--- config.mk ---
export PLATFORM = asap7
export DESIGN_NAME = hazard_ctrl_flat
export DESIGN_NICKNAME = d
export VERILOG_FILES = /design/src/rtl/hazard_ctrl_if.sv /design/src/rtl/hazard_ctrl.sv /design/src/flat_wrapper.sv
export SDC_FILE = /design/constraint.sdc
export NUM_CORES = 1
export LEC_CHECK = 0
export ABC_CLOCK_PERIOD_IN_PS = 602
export BUFFER_PORTS_ARGS = -buffer_cell BUFx2_ASAP7_75t_R
export CORE_UTILIZATION = 35
export CORNER = TC
export DETAILED_ROUTE_END_ITERATION = 12
export PLACE_DENSITY = 0.59
export SYNTH_ARGS = -nofsm -noshare
export SYNTH_HDL_FRONTEND = slang
export SYNTH_SLANG_ARGS = --single-unit
--- constraint.sdc ---
# times in ps, capacitances in fF
create_clock -name clk -period 602 [get_ports clk]
set_clock_uncertainty 5 [all_clocks]
set_input_delay 150.5 -clock clk [delete_from_list [all_inputs] [get_ports clk]]
set_output_delay 150.5 -clock clk [all_outputs]
set_load 3 [all_outputs]
--- src/rtl/hazard_ctrl_if.sv ---
// Hazard controller port bundle: per-stage register-use info in, stall/flush/bypass controls out.
// Latency: none, wires only.
// Backpressure: ext_stall_i carries the data-memory busy freeze into the controller.
interface hazard_ctrl_if #(
  parameter int REG_ADDR_W = 5,
  parameter int CNT_W      = 16
);
  logic [REG_ADDR_W-1:0] rs1_d_i;
  logic [REG_ADDR_W-1:0] rs2_d_i;
  logic [1:0]            rs_used_d_i;
  logic                  rf_we_e_i;
  logic                  mem2rf_e_i;
  logic [REG_ADDR_W-1:0] rf_waddr_e_i;
  logic                  rf_we_m_i;
  logic                  mem2rf_m_i;
  logic [REG_ADDR_W-1:0] rf_waddr_m_i;
  logic                  rf_we_w_i;
  logic [REG_ADDR_W-1:0] rf_waddr_w_i;
  logic                  pc_src_m_i;
  logic                  ext_stall_i;
  logic                  stall_f_o;
  logic                  stall_d_o;
  logic                  stall_e_o;
  logic                  stall_m_o;
  logic                  flush_d_o;
  logic                  flush_e_o;
  logic [1:0]            fwd_a_e_o;
  logic [1:0]            fwd_b_e_o;
  logic                  fwd_a_d_o;
  logic                  fwd_b_d_o;
  logic [CNT_W-1:0]      stall_cnt_o;
  logic [CNT_W-1:0]      flush_cnt_o;

  // Pipeline side: reports stage contents, consumes controls.
  modport master (
    output rs1_d_i, rs2_d_i, rs_used_d_i,
    output rf_we_e_i, mem2rf_e_i, rf_waddr_e_i,
    output rf_we_m_i, mem2rf_m_i, rf_waddr_m_i,
    output rf_we_w_i, rf_waddr_w_i,
    output pc_src_m_i, ext_stall_i,
    input  stall_f_o, stall_d_o, stall_e_o, stall_m_o,
    input  flush_d_o, flush_e_o,
    input  fwd_a_e_o, fwd_b_e_o, fwd_a_d_o, fwd_b_d_o,
    input  stall_cnt_o, flush_cnt_o
  );

  // Controller side.
  modport slave (
    input  rs1_d_i, rs2_d_i, rs_used_d_i,
    input  rf_we_e_i, mem2rf_e_i, rf_waddr_e_i,
    input  rf_we_m_i, mem2rf_m_i, rf_waddr_m_i,
    input  rf_we_w_i, rf_waddr_w_i,
    input  pc_src_m_i, ext_stall_i,
    output stall_f_o, stall_d_o, stall_e_o, stall_m_o,
    output flush_d_o, flush_e_o,
    output fwd_a_e_o, fwd_b_e_o, fwd_a_d_o, fwd_b_d_o,
    output stall_cnt_o, flush_cnt_o
  );
endinterface

--- src/rtl/hazard_ctrl.sv ---
// 5-stage pipeline hazard/forwarding controller: load-use interlock, branch flush, bypass selects, perf counters.
// Latency: 0, all controls combinational from inputs and E-stage copies of decode sources.
// Backpressure: ext_stall_i freezes every stage and all state; branch flush outranks the interlock.
module hazard_ctrl #(
  parameter int REG_ADDR_W = 5,
  parameter int FWD_EN     = 1,
  parameter int CNT_W      = 16
) (
  input logic          clk,
  input logic          reset,
  hazard_ctrl_if.slave hz
);
  localparam logic             FWD     = (FWD_EN != 0);
  localparam logic [CNT_W-1:0] CNT_MAX = {CNT_W{1'b1}};

  logic [REG_ADDR_W-1:0] r_rs1_e;
  logic [REG_ADDR_W-1:0] r_rs2_e;
  logic [1:0]            r_used_e;
  logic [CNT_W-1:0]      r_stall_cnt;
  logic [CNT_W-1:0]      r_flush_cnt;

  logic [1:0] w_hit_e, w_hit_m, w_hit_w;
  logic       w_interlock;
  logic       w_stall_f, w_stall_d, w_stall_e, w_stall_m;
  logic       w_flush_d, w_flush_e;
  logic       w_cnt_stall, w_cnt_flush;
  logic [1:0] w_fwd_a_e, w_fwd_b_e;
  logic       w_fwd_a_d, w_fwd_b_d;

  // x0 is hardwired zero, so it can never be a real producer.
  function automatic logic match(input logic [REG_ADDR_W-1:0] src,
                                 input logic [REG_ADDR_W-1:0] dst,
                                 input logic                  we,
                                 input logic                  used);
    return used && we && (dst != '0) && (src == dst);
  endfunction

  // RAW detection for the decode sources; loads are only forwardable from W since data memory is synchronous.
  always_comb begin
    w_hit_e = 2'b00;
    w_hit_m = 2'b00;
    w_hit_w = 2'b00;
    w_hit_e[0] = match(hz.rs1_d_i, hz.rf_waddr_e_i, hz.rf_we_e_i, hz.rs_used_d_i[0]);
    w_hit_e[1] = match(hz.rs2_d_i, hz.rf_waddr_e_i, hz.rf_we_e_i, hz.rs_used_d_i[1]);
    w_hit_m[0] = match(hz.rs1_d_i, hz.rf_waddr_m_i, hz.rf_we_m_i, hz.rs_used_d_i[0]);
    w_hit_m[1] = match(hz.rs2_d_i, hz.rf_waddr_m_i, hz.rf_we_m_i, hz.rs_used_d_i[1]);
    w_hit_w[0] = match(hz.rs1_d_i, hz.rf_waddr_w_i, hz.rf_we_w_i, hz.rs_used_d_i[0]);
    w_hit_w[1] = match(hz.rs2_d_i, hz.rf_waddr_w_i, hz.rf_we_w_i, hz.rs_used_d_i[1]);
    if (FWD) begin
      w_interlock = (|(w_hit_e & {2{hz.mem2rf_e_i}})) | (|(w_hit_m & {2{hz.mem2rf_m_i}}));
    end else begin
      w_interlock = |(w_hit_e | w_hit_m | w_hit_w);
    end
  end

  // Stall/flush priority: external freeze, then taken branch, then interlock; everything low while in reset.
  always_comb begin
    w_stall_f   = 1'b0;
    w_stall_d   = 1'b0;
    w_stall_e   = 1'b0;
    w_stall_m   = 1'b0;
    w_flush_d   = 1'b0;
    w_flush_e   = 1'b0;
    w_cnt_stall = 1'b0;
    w_cnt_flush = 1'b0;
    if (reset) begin
      if (hz.ext_stall_i) begin
        w_stall_f = 1'b1;
        w_stall_d = 1'b1;
        w_stall_e = 1'b1;
        w_stall_m = 1'b1;
      end else if (hz.pc_src_m_i) begin
        w_flush_d   = 1'b1;
        w_flush_e   = 1'b1;
        w_cnt_flush = 1'b1;
      end else if (w_interlock) begin
        w_stall_f   = 1'b1;
        w_stall_d   = 1'b1;
        w_flush_e   = 1'b1;
        w_cnt_stall = 1'b1;
      end
    end
  end

  // Bypass selects: M ALU result beats W; loads in M are excluded because their data is not ready yet.
  always_comb begin
    w_fwd_a_e = 2'b00;
    w_fwd_b_e = 2'b00;
    w_fwd_a_d = 1'b0;
    w_fwd_b_d = 1'b0;
    if (reset && FWD) begin
      if (match(r_rs1_e, hz.rf_waddr_m_i, hz.rf_we_m_i && !hz.mem2rf_m_i, r_used_e[0])) w_fwd_a_e = 2'b10;
      else if (match(r_rs1_e, hz.rf_waddr_w_i, hz.rf_we_w_i, r_used_e[0]))            w_fwd_a_e = 2'b01;
      if (match(r_rs2_e, hz.rf_waddr_m_i, hz.rf_we_m_i && !hz.mem2rf_m_i, r_used_e[1])) w_fwd_b_e = 2'b10;
      else if (match(r_rs2_e, hz.rf_waddr_w_i, hz.rf_we_w_i, r_used_e[1]))            w_fwd_b_e = 2'b01;
      w_fwd_a_d = match(hz.rs1_d_i, hz.rf_waddr_w_i, hz.rf_we_w_i, hz.rs_used_d_i[0]);
      w_fwd_b_d = match(hz.rs2_d_i, hz.rf_waddr_w_i, hz.rf_we_w_i, hz.rs_used_d_i[1]);
    end
  end

  // E-stage copy of decode sources: frozen by ext stall, cleared when a bubble enters E.
  always_ff @(posedge clk or negedge reset) begin
    if (!reset) begin
      r_rs1_e  <= '0;
      r_rs2_e  <= '0;
      r_used_e <= 2'b00;
    end else if (!hz.ext_stall_i) begin
      if (w_flush_e) begin
        r_rs1_e  <= '0;
        r_rs2_e  <= '0;
        r_used_e <= 2'b00;
      end else begin
        r_rs1_e  <= hz.rs1_d_i;
        r_rs2_e  <= hz.rs2_d_i;
        r_used_e <= hz.rs_used_d_i;
      end
    end
  end

  // Saturating activity counters; they hold at all-ones rather than wrap.
  always_ff @(posedge clk or negedge reset) begin
    if (!reset) begin
      r_stall_cnt <= '0;
      r_flush_cnt <= '0;
    end else begin
      if (w_cnt_stall && (r_stall_cnt != CNT_MAX)) r_stall_cnt <= r_stall_cnt + CNT_W'(1);
      if (w_cnt_flush && (r_flush_cnt != CNT_MAX)) r_flush_cnt <= r_flush_cnt + CNT_W'(1);
    end
  end

  assign hz.stall_f_o   = w_stall_f;
  assign hz.stall_d_o   = w_stall_d;
  assign hz.stall_e_o   = w_stall_e;
  assign hz.stall_m_o   = w_stall_m;
  assign hz.flush_d_o   = w_flush_d;
  assign hz.flush_e_o   = w_flush_e;
  assign hz.fwd_a_e_o   = w_fwd_a_e;
  assign hz.fwd_b_e_o   = w_fwd_b_e;
  assign hz.fwd_a_d_o   = w_fwd_a_d;
  assign hz.fwd_b_d_o   = w_fwd_b_d;
  assign hz.stall_cnt_o = r_stall_cnt;
  assign hz.flush_cnt_o = r_flush_cnt;
endmodule

--- src/flat_wrapper.sv ---
// flat-port wrapper written by rule: the top's interface ports become plain ports
module hazard_ctrl_flat 
#(
  parameter int REG_ADDR_W = 5,
  parameter int FWD_EN     = 1,
  parameter int CNT_W      = 16
)
  (clk, reset, hz_rs1_d_i, hz_rs2_d_i, hz_rs_used_d_i, hz_rf_we_e_i, hz_mem2rf_e_i, hz_rf_waddr_e_i, hz_rf_we_m_i, hz_mem2rf_m_i, hz_rf_waddr_m_i, hz_rf_we_w_i, hz_rf_waddr_w_i, hz_pc_src_m_i, hz_ext_stall_i, hz_stall_f_o, hz_stall_d_o, hz_stall_e_o, hz_stall_m_o, hz_flush_d_o, hz_flush_e_o, hz_fwd_a_e_o, hz_fwd_b_e_o, hz_fwd_a_d_o, hz_fwd_b_d_o, hz_stall_cnt_o, hz_flush_cnt_o);
  hazard_ctrl_if #(.REG_ADDR_W(REG_ADDR_W), .CNT_W(CNT_W)) hz_i ();
  input logic clk;
  input logic reset;
  input wire logic [$bits(hz_i.rs1_d_i)-1:0] hz_rs1_d_i;
  input wire logic [$bits(hz_i.rs2_d_i)-1:0] hz_rs2_d_i;
  input wire logic [$bits(hz_i.rs_used_d_i)-1:0] hz_rs_used_d_i;
  input wire logic [$bits(hz_i.rf_we_e_i)-1:0] hz_rf_we_e_i;
  input wire logic [$bits(hz_i.mem2rf_e_i)-1:0] hz_mem2rf_e_i;
  input wire logic [$bits(hz_i.rf_waddr_e_i)-1:0] hz_rf_waddr_e_i;
  input wire logic [$bits(hz_i.rf_we_m_i)-1:0] hz_rf_we_m_i;
  input wire logic [$bits(hz_i.mem2rf_m_i)-1:0] hz_mem2rf_m_i;
  input wire logic [$bits(hz_i.rf_waddr_m_i)-1:0] hz_rf_waddr_m_i;
  input wire logic [$bits(hz_i.rf_we_w_i)-1:0] hz_rf_we_w_i;
  input wire logic [$bits(hz_i.rf_waddr_w_i)-1:0] hz_rf_waddr_w_i;
  input wire logic [$bits(hz_i.pc_src_m_i)-1:0] hz_pc_src_m_i;
  input wire logic [$bits(hz_i.ext_stall_i)-1:0] hz_ext_stall_i;
  output wire logic [$bits(hz_i.stall_f_o)-1:0] hz_stall_f_o;
  output wire logic [$bits(hz_i.stall_d_o)-1:0] hz_stall_d_o;
  output wire logic [$bits(hz_i.stall_e_o)-1:0] hz_stall_e_o;
  output wire logic [$bits(hz_i.stall_m_o)-1:0] hz_stall_m_o;
  output wire logic [$bits(hz_i.flush_d_o)-1:0] hz_flush_d_o;
  output wire logic [$bits(hz_i.flush_e_o)-1:0] hz_flush_e_o;
  output wire logic [$bits(hz_i.fwd_a_e_o)-1:0] hz_fwd_a_e_o;
  output wire logic [$bits(hz_i.fwd_b_e_o)-1:0] hz_fwd_b_e_o;
  output wire logic [$bits(hz_i.fwd_a_d_o)-1:0] hz_fwd_a_d_o;
  output wire logic [$bits(hz_i.fwd_b_d_o)-1:0] hz_fwd_b_d_o;
  output wire logic [$bits(hz_i.stall_cnt_o)-1:0] hz_stall_cnt_o;
  output wire logic [$bits(hz_i.flush_cnt_o)-1:0] hz_flush_cnt_o;
  assign hz_i.rs1_d_i = hz_rs1_d_i;
  assign hz_i.rs2_d_i = hz_rs2_d_i;
  assign hz_i.rs_used_d_i = hz_rs_used_d_i;
  assign hz_i.rf_we_e_i = hz_rf_we_e_i;
  assign hz_i.mem2rf_e_i = hz_mem2rf_e_i;
  assign hz_i.rf_waddr_e_i = hz_rf_waddr_e_i;
  assign hz_i.rf_we_m_i = hz_rf_we_m_i;
  assign hz_i.mem2rf_m_i = hz_mem2rf_m_i;
  assign hz_i.rf_waddr_m_i = hz_rf_waddr_m_i;
  assign hz_i.rf_we_w_i = hz_rf_we_w_i;
  assign hz_i.rf_waddr_w_i = hz_rf_waddr_w_i;
  assign hz_i.pc_src_m_i = hz_pc_src_m_i;
  assign hz_i.ext_stall_i = hz_ext_stall_i;
  assign hz_stall_f_o = hz_i.stall_f_o;
  assign hz_stall_d_o = hz_i.stall_d_o;
  assign hz_stall_e_o = hz_i.stall_e_o;
  assign hz_stall_m_o = hz_i.stall_m_o;
  assign hz_flush_d_o = hz_i.flush_d_o;
  assign hz_flush_e_o = hz_i.flush_e_o;
  assign hz_fwd_a_e_o = hz_i.fwd_a_e_o;
  assign hz_fwd_b_e_o = hz_i.fwd_b_e_o;
  assign hz_fwd_a_d_o = hz_i.fwd_a_d_o;
  assign hz_fwd_b_d_o = hz_i.fwd_b_d_o;
  assign hz_stall_cnt_o = hz_i.stall_cnt_o;
  assign hz_flush_cnt_o = hz_i.flush_cnt_o;
  hazard_ctrl #(.REG_ADDR_W(REG_ADDR_W), .FWD_EN(FWD_EN), .CNT_W(CNT_W)) u_core (.clk(clk), .reset(reset), .hz(hz_i));
endmodule
==> results of run 1 <==
[power groups by stage]
stage | clock (mW) | sequential [mW] | combinational, mW
2_1_floorplan | 0 | 0.0911 | 0.0523
3_3_place_gp | 0 | 0.0923 | 0.0719
3_5_place_dp | 0 | 0.0925 | 0.0721
4_1_cts | 0.0537 | 0.0903 | 0.0722
5_1_grt | 0.0565 | 0.0910 | 0.0752
6_report | 0.0523 | 0.0901 | 0.0716
[worst min path at each step]
stage                         startpoint                         to  slack (ps)  cells past startpoint
3_5_place_dp   u_core.hz.stall_cnt_o[15]  u_core.hz.stall_cnt_o[15]          54                      1
5_1_grt        u_core.hz.stall_cnt_o[15]  u_core.hz.stall_cnt_o[15]          55                      1
4_1_cts        u_core.hz.stall_cnt_o[15]  u_core.hz.stall_cnt_o[15]          54                      1
6_report       u_core.hz.stall_cnt_o[15]  u_core.hz.stall_cnt_o[15]          53                      1
3_3_place_gp   u_core.hz.stall_cnt_o[15]  u_core.hz.stall_cnt_o[15]          54                      1
2_1_floorplan  u_core.hz.stall_cnt_o[15]  u_core.hz.stall_cnt_o[15]          52                      1
[per-layer routing]
metal	vias to the layer above	part of all wire
M7	-	0
M6	0	0
M5	0	0.031
M4	30	0.10
M3	156	0.45
M2	1660	0.41
M1	1136	-
[layout by cell type (no fill, tap or decap), types with 3 or more instances in the layout]
master / n
XNOR2x2: 51
TIEHIx1: 44
AND3x1: 6
AND4x1: 16
XOR2x2: 15
AO21x1: 3
BUFx4: 5
INVx1: 46
BUFx2: 80
NOR2x1: 10
OR5x1: 4
OA211x2: 15
AOI21x1: 4
OR4x1: 8
OR3x1: 9
NAND2x1: 11
DFFASRHQNx1: 44
AND2x2: 8
OR2x2: 5
OAI21x1: 6
XNOR2x1: 5
[state kept, by name (all words and copies together) (netlist names)]
register               flops
u_core.r_rs1_e             5
u_core.r_rs2_e             5
u_core.hz.flush_cnt_o     16
u_core.r_used_e            2
u_core.hz.stall_cnt_o     16
[critical path: cells and delay by family]
kind	cells	cell delay (ps)
xor+xnor	1	32
simple gates	4	104
compound gates	2	46
buf+inv	2	48
[layout make-up]
class                   count  area share
flip-flops and latches     44      0.3133
repair buffers             81      0.1126
clock buffers               7     0.01479
well taps                  80     0.04382
multi-input cells         188      0.4391
inverters                  47     0.03889
tie cells                  44     0.03615
clock inverters             1    0.001369
[logic make-up after synthesis]
family / share of synthesized area
AO/OA/AOI/OAI: 0.07851
buffers and inverters: 0.06937
XOR/XNOR: 0.2660
other: 0.001015
AND/OR/NAND/NOR: 0.1980
flip-flops: 0.3871
[cells in the mapped netlist]
| cell type | n |
|---|---|
| OR3x1 | 9 |
| AND4x2 | 2 |
| AO21x1 | 3 |
| AOI21x1 | 4 |
| OR4x1 | 8 |
| NAND2x1 | 11 |
| XNOR2x2 | 51 |
| AND3x1 | 6 |
| INVx2 | 1 |
| AND2x4 | 1 |
| XOR2x2 | 15 |
| INVx1 | 46 |
| OA21x2 | 2 |
| DFFASRHQNx1 | 44 |
| BUFx2 | 5 |
| OAI21x1 | 6 |
| OA211x2 | 15 |
| BUFx12f | 1 |
| AND3x2 | 2 |
| AND5x1 | 2 |
| OR3x2 | 1 |
| OR5x1 | 4 |
| XNOR2x1 | 5 |
| NOR2x1 | 10 |
| OR2x2 | 5 |
| AND4x1 | 16 |
| OR4x2 | 1 |
| TIEHIx1 | 1 |
| NAND3x2 | 1 |
| BUFx6f | 2 |
| AND2x2 | 8 |
==> impl_results.md, run 1 <==
- Avg Synthesized Cell Area: 0.1496 µm²
- Global-route wire length before repair: 1.388 mm
- Hold crit path type: flip-flop to flip-flop
- Reg area: 16.68 µm²
- Vias in the first global route: 2,799
- Max Clock Freq: 1.857 GHz
- Switch Pwr: 0.07050 mW
- Outcome: complete, no violations
- Setup TNS: 0 ps
- Io pins: 80
- Die area: 171.5 µm²
- DR WL/cell: 1.799 µm
- CTS clk-pin slew, worst paths: 26 ps
- Slew Limit Fails: 0
- Antenna-violating nets left: 0
- Post-synthesis cell area: 43.08 µm²
- Final std cells w/o fill: 492
- Max_slew headroom: 0.6641
- Crit-path cells: BUFx2 > XNOR2x2 > AND4x1 > AND4x1 > OA211x2 > OR2x2 > AO21x1 > AND2x2 > BUFx2
- Max cap viols: 0
- Multi-input gate area: 23.37 µm²
- Power Total: 0.2140 mW
- Final Hold Fails: 0
- Die W: 13.09 µm
- R2R setup slack: 226 ps
- Area Growth Syn to Fin: 23.55%
- Share of cells above drive strength 1: 0.4709
- GRT M3 Usage: 0.1173
- Synth area leader: DFFASRHQNx1
- M4 wire length: 90 µm
- Worst hold margin: 53.08 ps
- Drt first pass iters: 2
- GRT Overall Usage: 0.06500
- Via-to-Cell Ratio: 6.061
- RSZ-0062 raised after global routing: no
- Flops & latches, synth: 44
- CP Max Fanout: 5
- Combinational group share of total power: 0.334
- Clock sink count: 44
- Clk pwr share: 0.245
- Post-synthesis sequential area ratio: 0.3871
- Cts repair resizes: 0
- Cell-internal power: 0.1435 mW
- CTS tree: done
- # fillers: 641
- Drt total wl: 885 µm
- Crit path kind: primary input to output pin
- Worst Max-Slew Pin Slew: 107.5 ps
- Worst-Skew Late Latency: 58 ps
- P_leak: 40.12 nW
- DR vias: 2,982
- M2 GRT Util: 0.1585
- Post-CTS Setup Bufs: 0
- Sequential share of power: 0.421
- YS warnings: 1
- Die height: 13.09 µm
- Gr busiest metal: M2
- RePlAce Congestion: 0.5325
- Root Buffer: BUFx4
- Crit path to: hz_stall_d_o
- FF-to-FF End: u_core.hz.stall_cnt_o[6]
- Synth Instances: 288
- Port bufs: 79
- CTS Hold Bufs: 0
- CTS max path bufs: 2
- M4 GRT Util: 0.02843
- CTS buffer count: 5
- Worst path arrival time: 383 ps
- Reg-to-Reg Start: u_core.hz.stall_cnt_o[0]
- P per Cell Area: 4020 nW/µm²
- Worst path slowest cell: XNOR2x2
- Crit start category: primary input
- Final instance area: 53.23 µm²
- Antenna diodes: 0
- Period utilization: 0.8943
- Core footprint: 119.0 µm²
- Final core utilization: 0.4474
- Worst reg-to-reg path cell count: 6
- Dpl cell area: 52.37 µm²
- Worst slack, placed: 63.08 ps
- Num rows: 40
- Yosys cell types: 31
- Element type at the critical path end: output pin
- Htree depth: 2
- Grt ovf: 0
- Final Setup Violations: 0
- Top post-synthesis cells by area: DFFASRHQNx1, XNOR2x2, XOR2x2
- Starting Density: 0.3621
- Worst ir drop on vdd: 0.002109 V
- Final routed DRC violation total: 0
- Sw frac: 0.3294
- Layout Nets: 447
- Pin count of the biggest net entering global routing: 51
- First-iteration detailed-routing DRC count: 72
- Post-route minimum period: 538.4 ps
- Wire length on M3: 401 µm
- Placed cell count: 484
- Critical Path Max Stage Delay: 32 ps
- Final WS setup: 63.61 ps
- Post-DP HPWL: 698.5 µm
- Worst path required time: 447 ps
- CP Launch Point: hz_rf_waddr_m_i[4]
- Synth top area share: 0.3871
- Wire length on M2: 365 µm
No activity file was read; power rests on OpenSTA's default activity.
==> run 2: changes to the inputs <==
--- a/config.mk
+++ b/config.mk
@@ -7,6 +7,7 @@
 export LEC_CHECK = 0
 export ABC_CLOCK_PERIOD_IN_PS = 602
 export BUFFER_PORTS_ARGS = -buffer_cell BUFx2_ASAP7_75t_R
+export CORE_ASPECT_RATIO = 0.8
 export CORE_UTILIZATION = 35
 export CORNER = TC
 export DETAILED_ROUTE_END_ITERATION = 12
==> run 2 against run 1 <==
Against the previous run:
- first-iteration DRC count decreased by 14%
- sequential cell count is the same
- wire length up 2.3%
- cell count shrank 1.6%
- utilization down 0.71 points
- clock-buffer cell count unchanged
- non-clock buffer count unchanged
- maximum frequency fell by 1.8%
- clock power is 2% lower
==> impl_results.md, run 2 (synthesized netlist as in run 1, its figures left out) <==
- Outcome: complete, no violations
- Final Setup Violations: 0
- GRT Overall Usage: 0.06548
- Most frequent cells in the layout: BUFx2, XNOR2x2, INVx1
- R2R setup slack: 231 ps
- Max_slew headroom: 0.5219
- Pin count of the biggest net entering global routing: 49
- Drt first pass iters: 2
- Root Buffer: BUFx4
- Element type at the critical path end: output pin
- Grt ovf: 0
- Worst-Skew Late Latency: 57 ps
- Crit start category: primary input
- Via-to-Cell Ratio: 6.260
- P per Cell Area: 4040 nW/µm²
- First-iteration detailed-routing DRC count: 62
- RSZ-0062 raised after global routing: no
- Hold crit path type: flip-flop to flip-flop
- Worst path required time: 447 ps
- Wire length on M2: 393 µm
- Reg area: 16.68 µm²
- Global-route wire length before repair: 1.421 mm
- Final routed DRC violation total: 0
- Cell-internal power: 0.1421 mW
- Drt total wl: 905 µm
- Final std cells w/o fill: 484
- DR vias: 3,030
- CTS clk-pin slew, worst paths: 24 ps
- CP Max Fanout: 13
- CTS max path bufs: 2
- Worst path arrival time: 393 ps
- Port bufs: 79
- Switch Pwr: 0.07167 mW
- Die W: 14.40 µm
- Final Hold Fails: 0
- Htree depth: 2
- Num rows: 36
- Worst ir drop on vdd: 0.001244 V
- M4 wire length: 85 µm
- Post-CTS Setup Bufs: 0
- Antenna-violating nets left: 0
- FF-to-FF End: u_core.hz.stall_cnt_o[6]
- Crit path kind: primary input to output pin
- CTS Hold Bufs: 0
- Core footprint: 120.2 µm²
- Sw frac: 0.3352
- Clk pwr share: 0.240
- Io pins: 80
- CTS tree: done
- RePlAce Congestion: 0.5590
- P_leak: 39.92 nW
- Starting Density: 0.3584
- Slew Limit Fails: 0
- # fillers: 626
- CP Launch Point: hz_rf_waddr_m_i[4]
- DR WL/cell: 1.870 µm
- Setup TNS: 0 ps
- Reg-to-Reg Start: u_core.hz.stall_cnt_o[3]
- Combinational group share of total power: 0.337
- Cts repair resizes: 0
- Post-route minimum period: 548.2 ps
- Antenna diodes: 0
- Period utilization: 0.9106
- Die area: 171.7 µm²
- Share of cells above drive strength 1: 0.4709
- Most common cell after layout, fill and taps aside: BUFx2
- Crit path to: hz_flush_e_o
- Multi-input gate area: 23.37 µm²
- Post-DP HPWL: 713.1 µm
- CTS buffer count: 5
- Clock sink count: 44
- Wire length on M3: 375 µm
- Final WS setup: 53.81 ps
- Max cap viols: 0
- Layout Nets: 447
- Vias in the first global route: 2,836
- Worst reg-to-reg path cell count: 6
- Area Growth Syn to Fin: 22.84%
- Top layer in use: M5
- Max Clock Freq: 1.824 GHz
- Placed cell count: 476
- Sequential share of power: 0.422
- Die height: 11.92 µm
- Worst slack, placed: 56.55 ps
- Worst Max-Slew Pin Slew: 153.0 ps
==> run 2: cell types whose count changed in the layout (fill, tap and decap cells not counted) <==
cell    delta
INVx3      -1
BUFx8      +1
BUFx6f     -1
BUFx10     -1
INVx4      +1
BUFx3      +1
==> run 2: through the flow <==
| stage | hold slack [ps] | utilization | cell area [µm²] | power (mW) |
|---|---|---|---|---|
| 3_3_place_gp | 54.48 | 0.4333 | 52.08 | 0.1648 |
| 2_1_floorplan | 51.59 | - | 44.96 | 0.1435 |
| 6_report | 53.20 | 0.4403 | 52.93 | 0.2138 |
| 4_1_cts | 53.05 | 0.4403 | 52.93 | 0.2159 |
| 3_5_place_dp | 53.99 | 0.4333 | 52.08 | 0.1648 |
| 5_1_grt | 55.65 | 0.4403 | 52.93 | 0.2219 |
==> run 2: layer usage <==
metal / up-vias / track usage
M7: - / 0
M6: 0 / 0
M5: 0 / 0.02718
M4: 50 / 0.02247
M3: 184 / 0.1143
M2: 1658 / 0.1593
M1: 1138 / -
==> run 2: worst min path at each step <==
stage	start	endpoint	slack, ps	cells past startpoint
after floorplan	u_core.hz.stall_cnt_o[15]	u_core.hz.stall_cnt_o[15]	52	1
after global placement	u_core.hz.stall_cnt_o[15]	u_core.hz.stall_cnt_o[15]	54	1
after detailed placement	u_core.hz.stall_cnt_o[15]	u_core.hz.stall_cnt_o[15]	54	1
after CTS	u_core.hz.stall_cnt_o[14]	u_core.hz.stall_cnt_o[15]	53	1
after global routing	u_core.hz.stall_cnt_o[14]	u_core.hz.stall_cnt_o[15]	56	1
final	u_core.hz.stall_cnt_o[15]	u_core.hz.stall_cnt_o[15]	53	1
==> run 2: layout make-up <==
class	instances	share of cell area
inverter	47	0.03912
multi-input combinational	188	0.4416
tap	72	0.03967
clock inverter	1	0.001653
tie	44	0.03636
sequential	44	0.3152
clock buffer	7	0.01433
timing repair buffer	81	0.1121
==> run 2: critical path: stages <==
cell and delay (ps):
BUFx2 23, XNOR2x2 31, AND4x1 31, AND4x1 30, OA211x2 28, OR2x2 21, OAI21x1 31, INVx1 17
BUFx2 26
==> run 2: power groups by stage <==
| stage | combinational, mW | clock [mW] | sequential, mW |
|---|---|---|---|
| 6_report | 0.0721 | 0.0514 | 0.0903 |
| 5_1_grt | 0.0755 | 0.0553 | 0.0911 |
| 4_1_cts | 0.0725 | 0.0531 | 0.0903 |
| 3_5_place_dp | 0.0723 | 0 | 0.0925 |
| 3_3_place_gp | 0.0722 | 0 | 0.0925 |
| 2_1_floorplan | 0.0523 | 0 | 0.0911 |
